===== config.mk =====
export PLATFORM = asap7
export DESIGN_NAME = pc_gen
export DESIGN_NICKNAME = d
export VERILOG_FILES = /design/src/rtl/pc_pkg.sv /design/src/rtl/pc_ras.sv /design/src/rtl/pc_gen.sv
export SDC_FILE = /design/constraint.sdc
export NUM_CORES = 1
export LEC_CHECK = 0
export BUFFER_PORTS_ARGS = -buffer_cell BUFx2_ASAP7_75t_R
export CAP_MARGIN = 20
export CORE_MARGIN = 2.5
export CORE_UTILIZATION = 40
export CORNER = BC
export CTS_BUF_LIST = BUFx8_ASAP7_75t_R
export DETAILED_ROUTE_END_ITERATION = 6
export PLACE_DENSITY = 0.68
export REMOVE_ABC_BUFFERS = 1
export SETUP_SLACK_MARGIN = 40.0
export SYNTH_ARGS = -nofsm -noshare
export SYNTH_HDL_FRONTEND = slang
export SYNTH_SLANG_ARGS = --single-unit
export TNS_END_PERCENT = 100

===== constraint.sdc =====
# times in ps, capacitances in fF
create_clock -name clk -period 500 [get_ports clk]
set_clock_uncertainty 5 [all_clocks]
set_input_delay 100 -clock clk [delete_from_list [all_inputs] [get_ports clk]]
set_output_delay 100 -clock clk [all_outputs]
set_load 10 [all_outputs]

===== src/rtl/pc_pkg.sv =====
// Shared types and default constants for the fetch-stage program-counter generator.
package pc_pkg;

    typedef enum logic [2:0] {
        NPC_SEQ,
        NPC_HOLD,
        NPC_TRAP,
        NPC_REDIR,
        NPC_CALL,
        NPC_RET,
        NPC_CALLRET
    } npc_sel_t;

    localparam int DEF_XLEN      = 32;
    localparam int DEF_INC       = 4;
    localparam int DEF_RAS_DEPTH = 4;

endpackage


===== src/rtl/pc_ras.sv =====
// Circular return-address stack: a full push overwrites the oldest entry, and
// the top entry is readable in the same cycle so a return can use it at once.
module pc_ras #(
    parameter int XLEN  = 32,
    parameter int DEPTH = 4
) (
    input  logic                       clk,
    input  logic                       rst,
    input  logic                       flush,
    input  logic                       push,
    input  logic                       pop,
    input  logic                       replace,
    input  logic [XLEN-1:0]            wdata,
    output logic [XLEN-1:0]            rdata,
    output logic [$clog2(DEPTH):0]     count
);

    localparam int PW = $clog2(DEPTH);
    localparam int CW = PW + 1;

    logic [XLEN-1:0] mem [DEPTH];
    logic [PW-1:0]   ptr_reg;
    logic [CW-1:0]   count_reg;
    logic [PW-1:0]   top_idx;
    logic            wr_en;
    logic [PW-1:0]   wr_idx;
    logic            empty;

    // ptr_reg is the next free slot; the top of stack sits one entry behind it
    assign top_idx = ptr_reg - PW'(1);
    assign empty   = (count_reg == '0);

    always_comb begin
        wr_en  = !rst && !flush && (push || replace);
        wr_idx = (replace && !empty) ? top_idx : ptr_reg;
    end

    always_ff @(posedge clk) begin
        if (wr_en) begin
            mem[wr_idx] <= wdata;
        end
    end

    always_ff @(posedge clk) begin
        if (rst || flush) begin
            ptr_reg   <= '0;
            count_reg <= '0;
        end else if (replace) begin
            // replacing into an empty stack degenerates to a push
            if (empty) begin
                ptr_reg   <= ptr_reg + PW'(1);
                count_reg <= CW'(1);
            end
        end else if (push) begin
            ptr_reg <= ptr_reg + PW'(1);
            if (count_reg != CW'(DEPTH)) begin
                count_reg <= count_reg + CW'(1);
            end
        end else if (pop && !empty) begin
            ptr_reg   <= top_idx;
            count_reg <= count_reg - CW'(1);
        end
    end

    assign rdata = mem[top_idx];
    assign count = count_reg;

endmodule


===== src/rtl/pc_gen.sv =====
// Program-counter generator: fixed-priority next-PC selection between trap,
// redirect, stall, call/return prediction and sequential fetch.
module pc_gen
    import pc_pkg::*;
#(
    parameter int              XLEN      = DEF_XLEN,
    parameter logic [XLEN-1:0] RESET_VEC = '0,
    parameter int              INC       = DEF_INC,
    parameter int              RAS_DEPTH = DEF_RAS_DEPTH
) (
    input  logic                         clk,
    input  logic                         rst,
    input  logic                         stall,
    input  logic                         trap_en,
    input  logic [XLEN-1:0]              trap_pc,
    input  logic                         redirect_en,
    input  logic [XLEN-1:0]              redirect_pc,
    input  logic                         call_en,
    input  logic [XLEN-1:0]              call_target,
    input  logic                         ret_en,
    output logic [XLEN-1:0]              pc,
    output logic                         pc_valid,
    output logic [$clog2(RAS_DEPTH):0]   ras_count,
    output logic                         ras_miss
);

    localparam int              CW         = $clog2(RAS_DEPTH) + 1;
    localparam logic [XLEN-1:0] ALIGN_MASK = ~XLEN'(INC - 1);

    logic [XLEN-1:0] pc_reg;
    logic [XLEN-1:0] pc_next;
    logic [XLEN-1:0] seq_pc;
    logic [XLEN-1:0] ras_top;
    logic [CW-1:0]   ras_cnt;
    logic            valid_reg;
    logic            miss_reg;
    logic            miss_next;
    logic            ras_flush;
    logic            ras_push;
    logic            ras_pop;
    logic            ras_replace;
    npc_sel_t        sel;

    // wraps modulo 2^XLEN by construction
    assign seq_pc = pc_reg + XLEN'(INC);

    always_comb begin
        sel       = NPC_SEQ;
        miss_next = 1'b0;
        if (trap_en) begin
            sel = NPC_TRAP;
        end else if (redirect_en) begin
            sel = NPC_REDIR;
        end else if (stall) begin
            sel = NPC_HOLD;
        end else if (call_en && ret_en) begin
            sel = NPC_CALLRET;
        end else if (call_en) begin
            sel = NPC_CALL;
        end else if (ret_en) begin
            if (ras_cnt != '0) begin
                sel = NPC_RET;
            end else begin
                miss_next = 1'b1;
            end
        end
    end

    always_comb begin
        pc_next     = seq_pc;
        ras_flush   = 1'b0;
        ras_push    = 1'b0;
        ras_pop     = 1'b0;
        ras_replace = 1'b0;
        case (sel)
            NPC_TRAP: begin
                pc_next   = trap_pc & ALIGN_MASK;
                ras_flush = 1'b1;
            end
            NPC_REDIR:   pc_next = redirect_pc & ALIGN_MASK;
            NPC_HOLD:    pc_next = pc_reg;
            NPC_CALLRET: begin
                pc_next     = call_target & ALIGN_MASK;
                ras_replace = 1'b1;
            end
            NPC_CALL: begin
                pc_next  = call_target & ALIGN_MASK;
                ras_push = 1'b1;
            end
            NPC_RET: begin
                pc_next = ras_top & ALIGN_MASK;
                ras_pop = 1'b1;
            end
            default:     pc_next = seq_pc;
        endcase
    end

    always_ff @(posedge clk) begin
        if (rst) begin
            pc_reg    <= RESET_VEC;
            valid_reg <= 1'b0;
            miss_reg  <= 1'b0;
        end else begin
            pc_reg    <= pc_next;
            valid_reg <= 1'b1;
            miss_reg  <= miss_next;
        end
    end

    pc_ras #(
        .XLEN  (XLEN),
        .DEPTH (RAS_DEPTH)
    ) u_ras (
        .clk     (clk),
        .rst     (rst),
        .flush   (ras_flush),
        .push    (ras_push),
        .pop     (ras_pop),
        .replace (ras_replace),
        .wdata   (seq_pc),
        .rdata   (ras_top),
        .count   (ras_cnt)
    );

    assign pc        = pc_reg;
    assign pc_valid  = valid_reg;
    assign ras_count = ras_cnt;
    assign ras_miss  = miss_reg;

endmodule


==> run summary, run 1 <==
postcts setup bufs - 0
RSZ-0062 raised after global routing - no
share of cells above drive strength 1 - 0.4395
footprint of the multi-input gates - 69.88 um2
worst-path fanout max - 34
YS warnings - 1
Async S/R FF share, synth - 0
die footprint - 518.1 um2
DP Area - 135.0 um2
fin crit share - 0.6439
hpwl dp - 1995 um
synthesis-to-finish area growth - 10.58%
vias per cell - 7.612
first-pass GRT wire length - 4526 um
H-tree levels - 4
Initial Util - 0.4060
max FFs per register - 120
DP Worst Slack - 123.8 ps
routed vias - 9424
Slew Viols, Final - 0
HP Class - flip-flop to flip-flop
Yosys cell types - 31
design area - 139.6 um2
gr usage total - 0.06973
Mean Syn Cell Area - 0.1248 um2
post-synthesis instance area - 126.2 um2
post-route insts no fill - 1238
DRT iter0 DRCs - 186
Syn Inst Count - 1011
number of I/O port buffers - 131
Filler cells - 1568
f_max - 3.106 GHz
dpl cells - 1206
max cap viols - 0
Critical Path End Type - flip-flop
final setup fails - 0
Reg2Reg Setup Slack - 179 ps
number of global-route vias before repair - 8329
reg-to-reg critical path endpoint - u_ras.mem[3][27]
# DRC - 0
Most used DFF post-synth - DFFHQNx1
Longest Clk Path Bufs - 2
Root Driver - BUFx8
final hold vios - 0
slew margin rel. - 0.4761
post-synthesis sequential area ratio - 0.3628
WHS Endpoint - pc[29]
hold buffer count at cts - 0
status - finished, final reports clean
Final Wtd Congestion - 0.5319
WS Path Type - input port to flip-flop
IO Count - 140
FF+latch area - 45.81 um2
worst-skew pair later-pin latency - 50 ps
Routed WL per cell - 2.443 um
Placement Rows - 65
Reg2Reg Launch Point - pc[2]
Clk pin slew, worst setup/hold paths - 16 ps
hold path cells - 1
Final #Nets - 1199
pwr dens - 8552 nW/um2
number of buffers created by CTS - 17
die height - 22.76 um
measured slew at the worst slew-check pin - 167.7 ps
post-route ant nets - 0
Worst EP required - 539 ps
Die W - 22.76 um
maximum vdd ir drop - 0.002812 V
HP Start - pc[29]
synth top area cells - DFFHQNx1 (36%), OA21x2 (13%), NAND2x1 (12%)
Total Wirelength - 3024 um
P_leak - 93.43 nW
TritonRoute pass-1 iters - 4
grt ovf - 0
number of antenna diodes - 0
post-cts resize count - 0
pin count of the biggest net entering global routing - 87
Layout Utilization - 0.4490
Synth Register Bits - 157
cell depth of the worst flop-to-flop path - 6
CORE AREA - 310.8 um2
CTS tree - built
crit path DAT - 361 ps
Synth area leader - DFFHQNx1
CP Launch Type - input port
min Tclk post-route - 321.9 ps
clock sink count - 157
slack of the critical path - 178.1 ps
post-synth top area share - 0.3628
layout by cell type (no fill, tap or decap), types with 3 or more instances in the layout:
master / instances
AND2x2: 21
OR3x1: 29
AOI21x1: 8
BUFx8: 18
XNOR2x2: 18
INVx1: 105
AND4x1: 5
OA211x2: 65
INVx3: 3
AOI221x1: 8
OR5x1: 3
OR4x1: 13
BUFx2: 131
NOR3x1: 5
AO222x2: 27
BUFx6f: 4
AO221x1: 4
INVx2: 3
DFFHQNx1: 156
OR2x2: 9
NOR2x1: 23
AND5x1: 5
AO21x1: 55
OA21x2: 165
BUFx3: 9
OAI21x1: 9
XNOR2x1: 4
AND3x1: 8
NAND2x1: 177
area by class of cell:
class | count | area share
Multi-Input combinational cell | 669 | 0.5007
Sequential cell | 157 | 0.3282
Timing Repair Buffer | 144 | 0.07825
Inverter | 104 | 0.03260
Tap cell | 130 | 0.02716
Clock buffer | 18 | 0.02257
Clock inverter | 14 | 0.009820
Tie cell | 2 | 0.0006268
per-stage QoR:
stage / power, mW / setup TNS, ps / hold WS [ps]
after CTS: 1.198 / 0 / 38.58
after global routing: 1.225 / 0 / 41.22
after global placement: 0.8358 / 0 / 37.31
final: 1.193 / 0 / 38.38
after detailed placement: 0.8367 / 0 / 37.71
after floorplan: 0.7893 / -10065 / 34.82
logic make-up after synthesis:
| kind of cell | synth area share |
|---|---|
| buf+inv | 0.08353 |
| flops | 0.3628 |
| compound gates | 0.3048 |
| fa+ha+maj | 0.001617 |
| simple gates | 0.2160 |
| other cells | 0.0003466 |
| xor+xnor | 0.03096 |
worst max-delay path: stages:
cell and delay [ps]:
BUFx2 32, BUFx3 35, NOR2x1 23, OA21x2 53, OA211x2 50, OR5x1 32, OA211x2 26
how the worst max path moves through the flow:
stage                     cells after the start  slack (ps)             start          endpoint
after CTS                                     7         182           trap_en            pc[21]
final                                         7         178           trap_en            pc[21]
after floorplan                               4        -105  u_ras.ptr_reg[0]  u_ras.mem[0][10]
after global routing                          7         172           trap_en            pc[21]
after detailed placement                      7         124           trap_en            pc[21]
after global placement                        7         123           trap_en            pc[21]
cell usage after synthesis (3+ instances only):
library cell  number
AO222x2           27
INVx1            104
OAI21x1            9
XNOR2x2           18
OA211x2           65
AO21x1            56
AND3x1             8
AND4x1             5
AND2x2            21
NOR3x1             5
OA21x2           165
OR5x1              3
BUFx2             77
OR2x2              9
XNOR2x1            4
NOR2x1            23
AOI221x1           8
OR3x1             31
AOI21x1            8
OR4x1             13
DFFHQNx1         157
AO221x1            4
AND5x1             5
NAND2x1          177
routing by layer:
metal | wire, um | track usage | vias to the layer above
M5 | 110 | 0.01992 | 0
M7 | 0 | 0 | -
M3 | 1393 | 0.1347 | 481
M6 | 0 | 0 | 0
M1 | - | - | 3637
M4 | 310 | 0.02770 | 79
M2 | 1210 | 0.1569 | 5227
power by group:
group          switching (mW)  internal (mW)
clock                   0.194          0.178
combinational           0.112          0.126
sequential             0.0386          0.544
No activity file was read; power rests on OpenSTA's default activity.
==> run 2, diff against run 1 <==
- ABC_AREA: unset -> 1
- clock period: 500 -> 340 ps (I/O delays scaled with it)
==> run 2 against run 1 <==
Effect of this change: total power grew 46%; final cell count rose by 0.81%; first-iteration DRC count down 15%; clock power grew 51%; non-clock buffer count grew 19; design area up 1.9%; routed wire length about the same; hold slack got worse by 7.3 ps; sequential power is 45% higher; worst setup slack got worse by 110 ps; utilization is 0.86 points higher; critical endpoint is now u_ras.mem[0][26]; largest cell class unchanged; largest power group unchanged; highest routed layer unchanged.
==> run summary, run 2 <==
status - finished, final reports clean (unchanged)
Synth Register Bits - 157 (unchanged)
CTS tree - built (unchanged)
family with the most delay on the worst path - simple AND/OR/NAND/NOR gates (was compound AO/OA/AOI/OAI gates)
HP Class - input port to flip-flop (was flip-flop to flip-flop)
hold buffer count at cts - 0 (unchanged)
Async S/R FF share, synth - 0 (unchanged)
TritonRoute pass-1 iters - 4 (unchanged)
worst-skew pair later-pin latency - 49 ps (was 50 ps)
Pwr Total - 1.746 mW (was 1.193 mW)
Final Wtd Congestion - 0.5427 (was 0.5319)
max cap viols - 0 (unchanged)
final hold vios - 0 (unchanged)
DP Area - 137.8 um2 (was 135.0 um2)
crit path DAT - 311 ps (was 361 ps)
grt ovf - 0 (unchanged)
RSZ-0062 raised after global routing - no (unchanged)
pin count of the biggest net entering global routing - 43 (was 87)
HP Start - redirect_pc[2] (was pc[29])
clock sink count - 157 (unchanged)
most frequent cells in the layout - DFFHQNx1 (157), AO21x1 (138), BUFx2 (131) (was NAND2x1 (177), OA21x2 (165), DFFHQNx1 (156))
first-pass GRT wire length - 4556 um (was 4526 um)
Longest Clk Path Bufs - 2 (unchanged)
complex-gate fraction of the synthesized area - 0.3234 (was 0.3048)
die footprint - 518.7 um2 (was 518.1 um2)
Mean Syn Cell Area - 0.1278 um2 (was 0.1248 um2)
number of antenna diodes - 0 (unchanged)
post-synth top area share - 0.3623 (was 0.3628)
post-synthesis instance area - 126.4 um2 (was 126.2 um2)
post-synthesis sequential area ratio - 0.3623 (was 0.3628)
Layout Utilization - 0.4576 (was 0.4490)
YS warnings - 1 (unchanged)
Reg2Reg Launch Point - u_ras.count[0] (was pc[2])
Die W - 22.77 um (was 22.76 um)
number of buffers created by CTS - 17 (unchanged)
maximum vdd ir drop - 0.004221 V (was 0.002812 V)
max FFs per register - 120 (unchanged)
IO Count - 140 (unchanged)
measured slew at the worst slew-check pin - 120.7 ps (was 167.7 ps)
synth top area cells - DFFHQNx1 (36%), AO21x1 (9.6%), NOR2x1 (9.0%) (was DFFHQNx1 (36%), OA21x2 (13%), NAND2x1 (12%))
Syn Inst Count - 989 (was 1011)
routed vias - 9109 (was 9424)
design area - 142.2 um2 (was 139.6 um2)
Synth top cells by count - DFFHQNx1 (157), AO21x1 (138), NOR2x1 (130) (was NAND2x1 (177), OA21x2 (165), DFFHQNx1 (157))
number of global-route vias before repair - 8403 (was 8329)
final setup fails - 0 (unchanged)
gr usage total - 0.06962 (was 0.06973)
commonest non-fill, non-tap cell in the layout - DFFHQNx1 (was NAND2x1)
Filler cells - 1603 (was 1568)
post-route insts no fill - 1248 (was 1238)
post-synthesis simple-gate area fraction - 0.2079 (was 0.2160)
CP Launch Type - flip-flop (was input port)
Clk pin slew, worst setup/hold paths - 14 ps (was 16 ps)
Slew Viols, Final - 0 (unchanged)
hold slack - 31.10 ps (was 38.38 ps)
WS Path Type - flip-flop to flip-flop (was input port to flip-flop)
Fin Setup TNS - 0 ps (unchanged)
P_leak - 89.94 nW (was 93.43 nW)
largest family of logic cells by synthesized area - compound AO/OA/AOI/OAI gates (unchanged)
worst-path fanout max - 42 (was 34)
CP startpoint - u_ras.count[0] (was trap_en)
post-cts resize count - 0 (unchanged)
XOR/XNOR share of the synthesized area - 0.02665 (was 0.03096)
Worst EP required - 375 ps (was 539 ps)
Root Driver - BUFx8 (unchanged)
Yosys cell types - 38 (was 31)
Initial Util - 0.4066 (was 0.4060)
H-tree levels - 4 (unchanged)
most frequent cell after synthesis - DFFHQNx1 (was NAND2x1)
max incr delay on CP - 45 ps (was 53 ps)
DRT iter0 DRCs - 158 (was 186)
vias per cell - 7.299 (was 7.612)
Routed WL per cell - 2.421 um (was 2.443 um)
postcts setup bufs - 0 (unchanged)
slew margin rel. - 0.6229 (was 0.4761)
die height - 22.77 um (was 22.76 um)
pwr dens - 12280 nW/um2 (was 8552 nW/um2)
Placement Rows - 65 (unchanged)
number of I/O port buffers - 131 (unchanged)
synthesis-to-finish area growth - 12.55% (was 10.58%)
adder-cell share of the synthesized area - 0.001615 (was 0.001617)
Synth area leader - DFFHQNx1 (unchanged)
worst-path cell chain - AND3x1, NOR2x1, NAND2x2, XOR2x2, NAND3x2, NOR2x2, BUFx6f, NAND2x1, OA21x2 (was BUFx2, BUFx3, NOR2x1, OA21x2, OA211x2, OR5x1, OA211x2)
Total Wirelength - 3022 um (was 3024 um)
f_max - 3.620 GHz
dpl cells - 1216 (was 1206)
Critical Path End Type - flip-flop (unchanged)
slack of the critical path - 63.72 ps (was 178.1 ps)
Final #Nets - 1209 (was 1199)
CORE AREA - 310.8 um2 (unchanged)
fin crit share - 0.8126
Slowest-stage cell, CP - DFFHQNx1 (was OA21x2)
DP Worst Slack - 26.57 ps (was 123.8 ps)
post-route ant nets - 0 (unchanged)
hpwl dp - 2192 um (was 1995 um)
share of cells above drive strength 1 - 0.2621 (was 0.4395)
min Tclk post-route - 276.3 ps
Most used DFF post-synth - DFFHQNx1 (unchanged)
# DRC - 0 (unchanged)
WP buf/inv - 1 (was 2)
run 2: cell count changes after synthesis, moves of 28 or more:
cell	previous run	this run
AOI21x1	8	55
BUFx2	77	49
OAI22x1	0	34
NAND2x1	177	71
OA211x2	65	10
AO22x1	0	34
NOR2x1	23	130
OA21x2	165	41
AO21x1	56	138
run 2: final cells by class:
class / instances / area [um2] / share of cell area
clock buffers: 21 / 3.674 / 0.02583
clock inverters: 11 / 0.8165 / 0.005740
inverters: 97 / 4.257 / 0.02993
multi-input cells: 667 / 70.84 / 0.4981
flip-flops and latches: 157 / 45.78 / 0.3219
well taps: 130 / 3.791 / 0.02665
tie cells: 2 / 0.08748 / 0.0006150
repair buffers: 163 / 12.99 / 0.09133
run 2: cells by family after synthesis:
family	count (synthesis)
flops	157
buf+inv	164
simple gates	277
xor+xnor	21
compound gates	368
fa+ha+maj	1
other cells	1
run 2: worst register-to-register path: cells and delay by family (launching register included):
family / cells / stage delay [ps]
buffers and inverters: 1 / 24
AND/OR/NAND/NOR: 6 / 143
AO/OA/AOI/OAI: 1 / 18
XOR/XNOR: 1 / 32
flip-flops: 1 / 45
run 2: final timing paths:
kind                      endpoint  slack, ps  cells after the start
hold reg to reg   u_ras.mem[0][31]         32                      1
setup reg to reg  u_ras.mem[0][26]         64                      9
setup / recovery  u_ras.mem[0][26]         64                      9
hold / removal               pc[2]         31                      3
run 2: metal layers:
layer | wire length, um | vias up | global-route usage
M3 | 1311 | 478 | 0.1286
M7 | 0 | - | 0
M6 | 0 | 0 | 0
M4 | 352 | 59 | 0.03343
M5 | 100 | 0 | 0.01595
M2 | 1258 | 4987 | 0.1615
M1 | - | 3585 | -
run 2: power by group:
part	leakage (nW)	internal, mW	switching (mW)
Clock	3.75	0.293	0.270
Combinational	63.2	0.149	0.190
Sequential	23.0	0.793	0.0510
Total	89.9	1.24	0.511
==> run 3, diff against run 2 <==
- clock period: 340 -> 275 ps (I/O delays scaled with it)
==> run 3 against run 2 <==
Effect of this change: maximum frequency increased by 16%; register-to-register slack got worse by 26 ps; sequential power increased by 23%.
==> run summary, run 3 (synthesis results as in run 2) <==
number of antenna diodes - 0 (unchanged)
HP Class - input port to flip-flop (unchanged)
M2 wire length - 1257 um (was 1258 um)
max FFs per register - 120 (unchanged)
final setup fails - 0 (unchanged)
Fin Setup TNS - 0 ps (unchanged)
# DRC - 0 (unchanged)
Final #Nets - 1245 (was 1209)
H-tree levels - 4 (unchanged)
Pint - 1.480 mW (was 1.235 mW)
pwr dens - 14500 nW/um2 (was 12280 nW/um2)
hold buffer count at cts - 0 (unchanged)
number of global-route vias before repair - 8374 (was 8403)
Sw Ratio - 0.3064 (was 0.2927)
routed vias - 9240 (was 9109)
P_leak - 96.32 nW (was 89.94 nW)
min Tclk post-route - 237.6 ps (was 276.3 ps)
Slew Viols, Final - 0 (unchanged)
status - finished, final reports clean (unchanged)
CORE AREA - 310.8 um2 (unchanged)
crit path DAT - 272 ps (was 311 ps)
IO Count - 140 (unchanged)
worst-skew pair later-pin latency - 50 ps (was 49 ps)
Root Driver - BUFx8 (unchanged)
vias per cell - 7.196 (was 7.299)
gr usage total - 0.07118 (was 0.06962)
max cap viols - 0 (unchanged)
slew margin rel. - 0.6651 (was 0.6229)
clock sink count - 157 (unchanged)
Filler cells - 1550 (was 1603)
M4 Wirelength - 368 um (was 352 um)
hold slack - 17.86 ps (was 31.10 ps)
Critical Path End Type - flip-flop (unchanged)
die height - 22.77 um (unchanged)
Pwr Total - 2.133 mW (was 1.746 mW)
pin count of the biggest net entering global routing - 34 (was 43)
Placement Rows - 65 (unchanged)
f_max - 4.208 GHz (was 3.620 GHz)
TritonRoute pass-1 iters - 6 (was 4)
combinational power share - 0.202 (was 0.194)
Initial Util - 0.4066 (unchanged)
RSZ-0062 raised after global routing - yes (was no)
WS Path Type - flip-flop to flip-flop (unchanged)
Clk pin slew, worst setup/hold paths - 17 ps (was 14 ps)
Worst EP required - 309 ps (was 375 ps)
Total Wirelength - 3098 um (was 3022 um)
synthesis-to-finish area growth - 16.45% (was 12.55%)
post-route ant nets - 0 (unchanged)
number of I/O port buffers - 131 (unchanged)
most frequent cells in the layout - DFFHQNx1 (155), AO21x1 (138), BUFx2 (131) (was DFFHQNx1 (157), AO21x1 (138), BUFx2 (131))
commonest non-fill, non-tap cell in the layout - DFFHQNx1 (unchanged)
final hold vios - 0 (unchanged)
DRT iter0 DRCs - 182 (was 158)
design area - 147.2 um2 (was 142.2 um2)
fin crit share - 0.8642 (was 0.8126)
Die W - 22.77 um (unchanged)
sequential share of power - 0.489 (was 0.483)
CP Launch Type - flip-flop (unchanged)
M3 wire length - 1355 um (was 1311 um)
grt ovf - 0 (unchanged)
Final Wtd Congestion - 0.5351 (was 0.5427)
Net Sw Power - 653.7 uW (was 511.2 uW)
share of cells above drive strength 1 - 0.2946 (was 0.2621)
number of buffers created by CTS - 17 (unchanged)
Clock power frac - 0.309 (was 0.322)
measured slew at the worst slew-check pin - 107.2 ps (was 120.7 ps)
DP Area - 139.1 um2 (was 137.8 um2)
Routed WL per cell - 2.413 um (was 2.421 um)
die footprint - 518.7 um2 (unchanged)
Longest Clk Path Bufs - 2 (unchanged)
worst-path fanout max - 33 (was 42)
first-pass GRT wire length - 4622 um (was 4556 um)
maximum vdd ir drop - 0.004627 V (was 0.004221 V)
CTS tree - built (unchanged)
hpwl dp - 2235 um (was 2192 um)
[run 3: layer usage]
metal | vias up | GRT usage | part of all wire
M1 | 3655 | - | -
M2 | 5021 | 0.1665 | 0.41
M3 | 495 | 0.1296 | 0.44
M4 | 69 | 0.03215 | 0.12
M5 | 0 | 0.01946 | 0.037
M6 | 0 | 0 | 0
M7 | - | 0 | 0
[run 3: cell type report]
| type | count | area (um2) | share of cell area |
|---|---|---|---|
| tap | 130 | 3.791 | 0.02576 |
| clock inverter | 15 | 1.604 | 0.01090 |
| inverter | 97 | 4.257 | 0.02893 |
| tie | 2 | 0.08748 | 0.0005944 |
| timing repair buffer | 199 | 17.13 | 0.1164 |
| sequential | 157 | 45.81 | 0.3113 |
| multi-input combinational | 667 | 71.51 | 0.4859 |
| clock buffer | 17 | 2.974 | 0.02021 |
[run 3: final timing paths]
check             slack, ps                to             start  cells past startpoint
hold reg to reg          32  u_ras.mem[1][29]  u_ras.mem[1][29]                      1
setup reg to reg         37            pc[25]    u_ras.count[1]                      8
setup / recovery         37            pc[25]    u_ras.count[1]                      8
hold / removal           18          ras_miss            ret_en                      2
[run 3: through the flow]
stage / util / cells / setup WS (ps)
after floorplan: - / 923 / -146.7
after global placement: 0.4474 / 1229 / 3.758
after detailed placement: 0.4474 / 1229 / 2.104
after CTS: 0.4635 / 1263 / 40.73
after global routing: 0.4735 / 1284 / 33.05
final: 0.4735 / 1284 / 37.35
[run 3: worst max-delay path, cell delays in order, from the launching register on]
cell	delay, ps
DFFHQNx1	44
AND3x1	23
NOR2x1	14
BUFx3	18
OAI21x1	14
AND3x2	26
BUFx6f	17
AOI211x1	21
AOI21x1	10
[run 3: power by group through the flow]
| stage | Clock, mW | Sequential, mW | Combinational (mW) |
|---|---|---|---|
| 3_5_place_dp | 0 | 1.07 | 0.425 |
| 2_1_floorplan | 0 | 1.07 | 0.329 |
| 4_1_cts | 0.665 | 1.04 | 0.428 |
| 5_1_grt | 0.691 | 1.05 | 0.451 |
| 6_report | 0.660 | 1.04 | 0.431 |
| 3_3_place_gp | 0 | 1.07 | 0.422 |
[run 3: repair_timing]
item | CTS | global route
endpoints found under the setup margin | 81 | 107
setup buffers | 2 | 21
gates resized for setup | 6 | 21
pin swaps | 1 | 11
gates cloned | 0 | 0
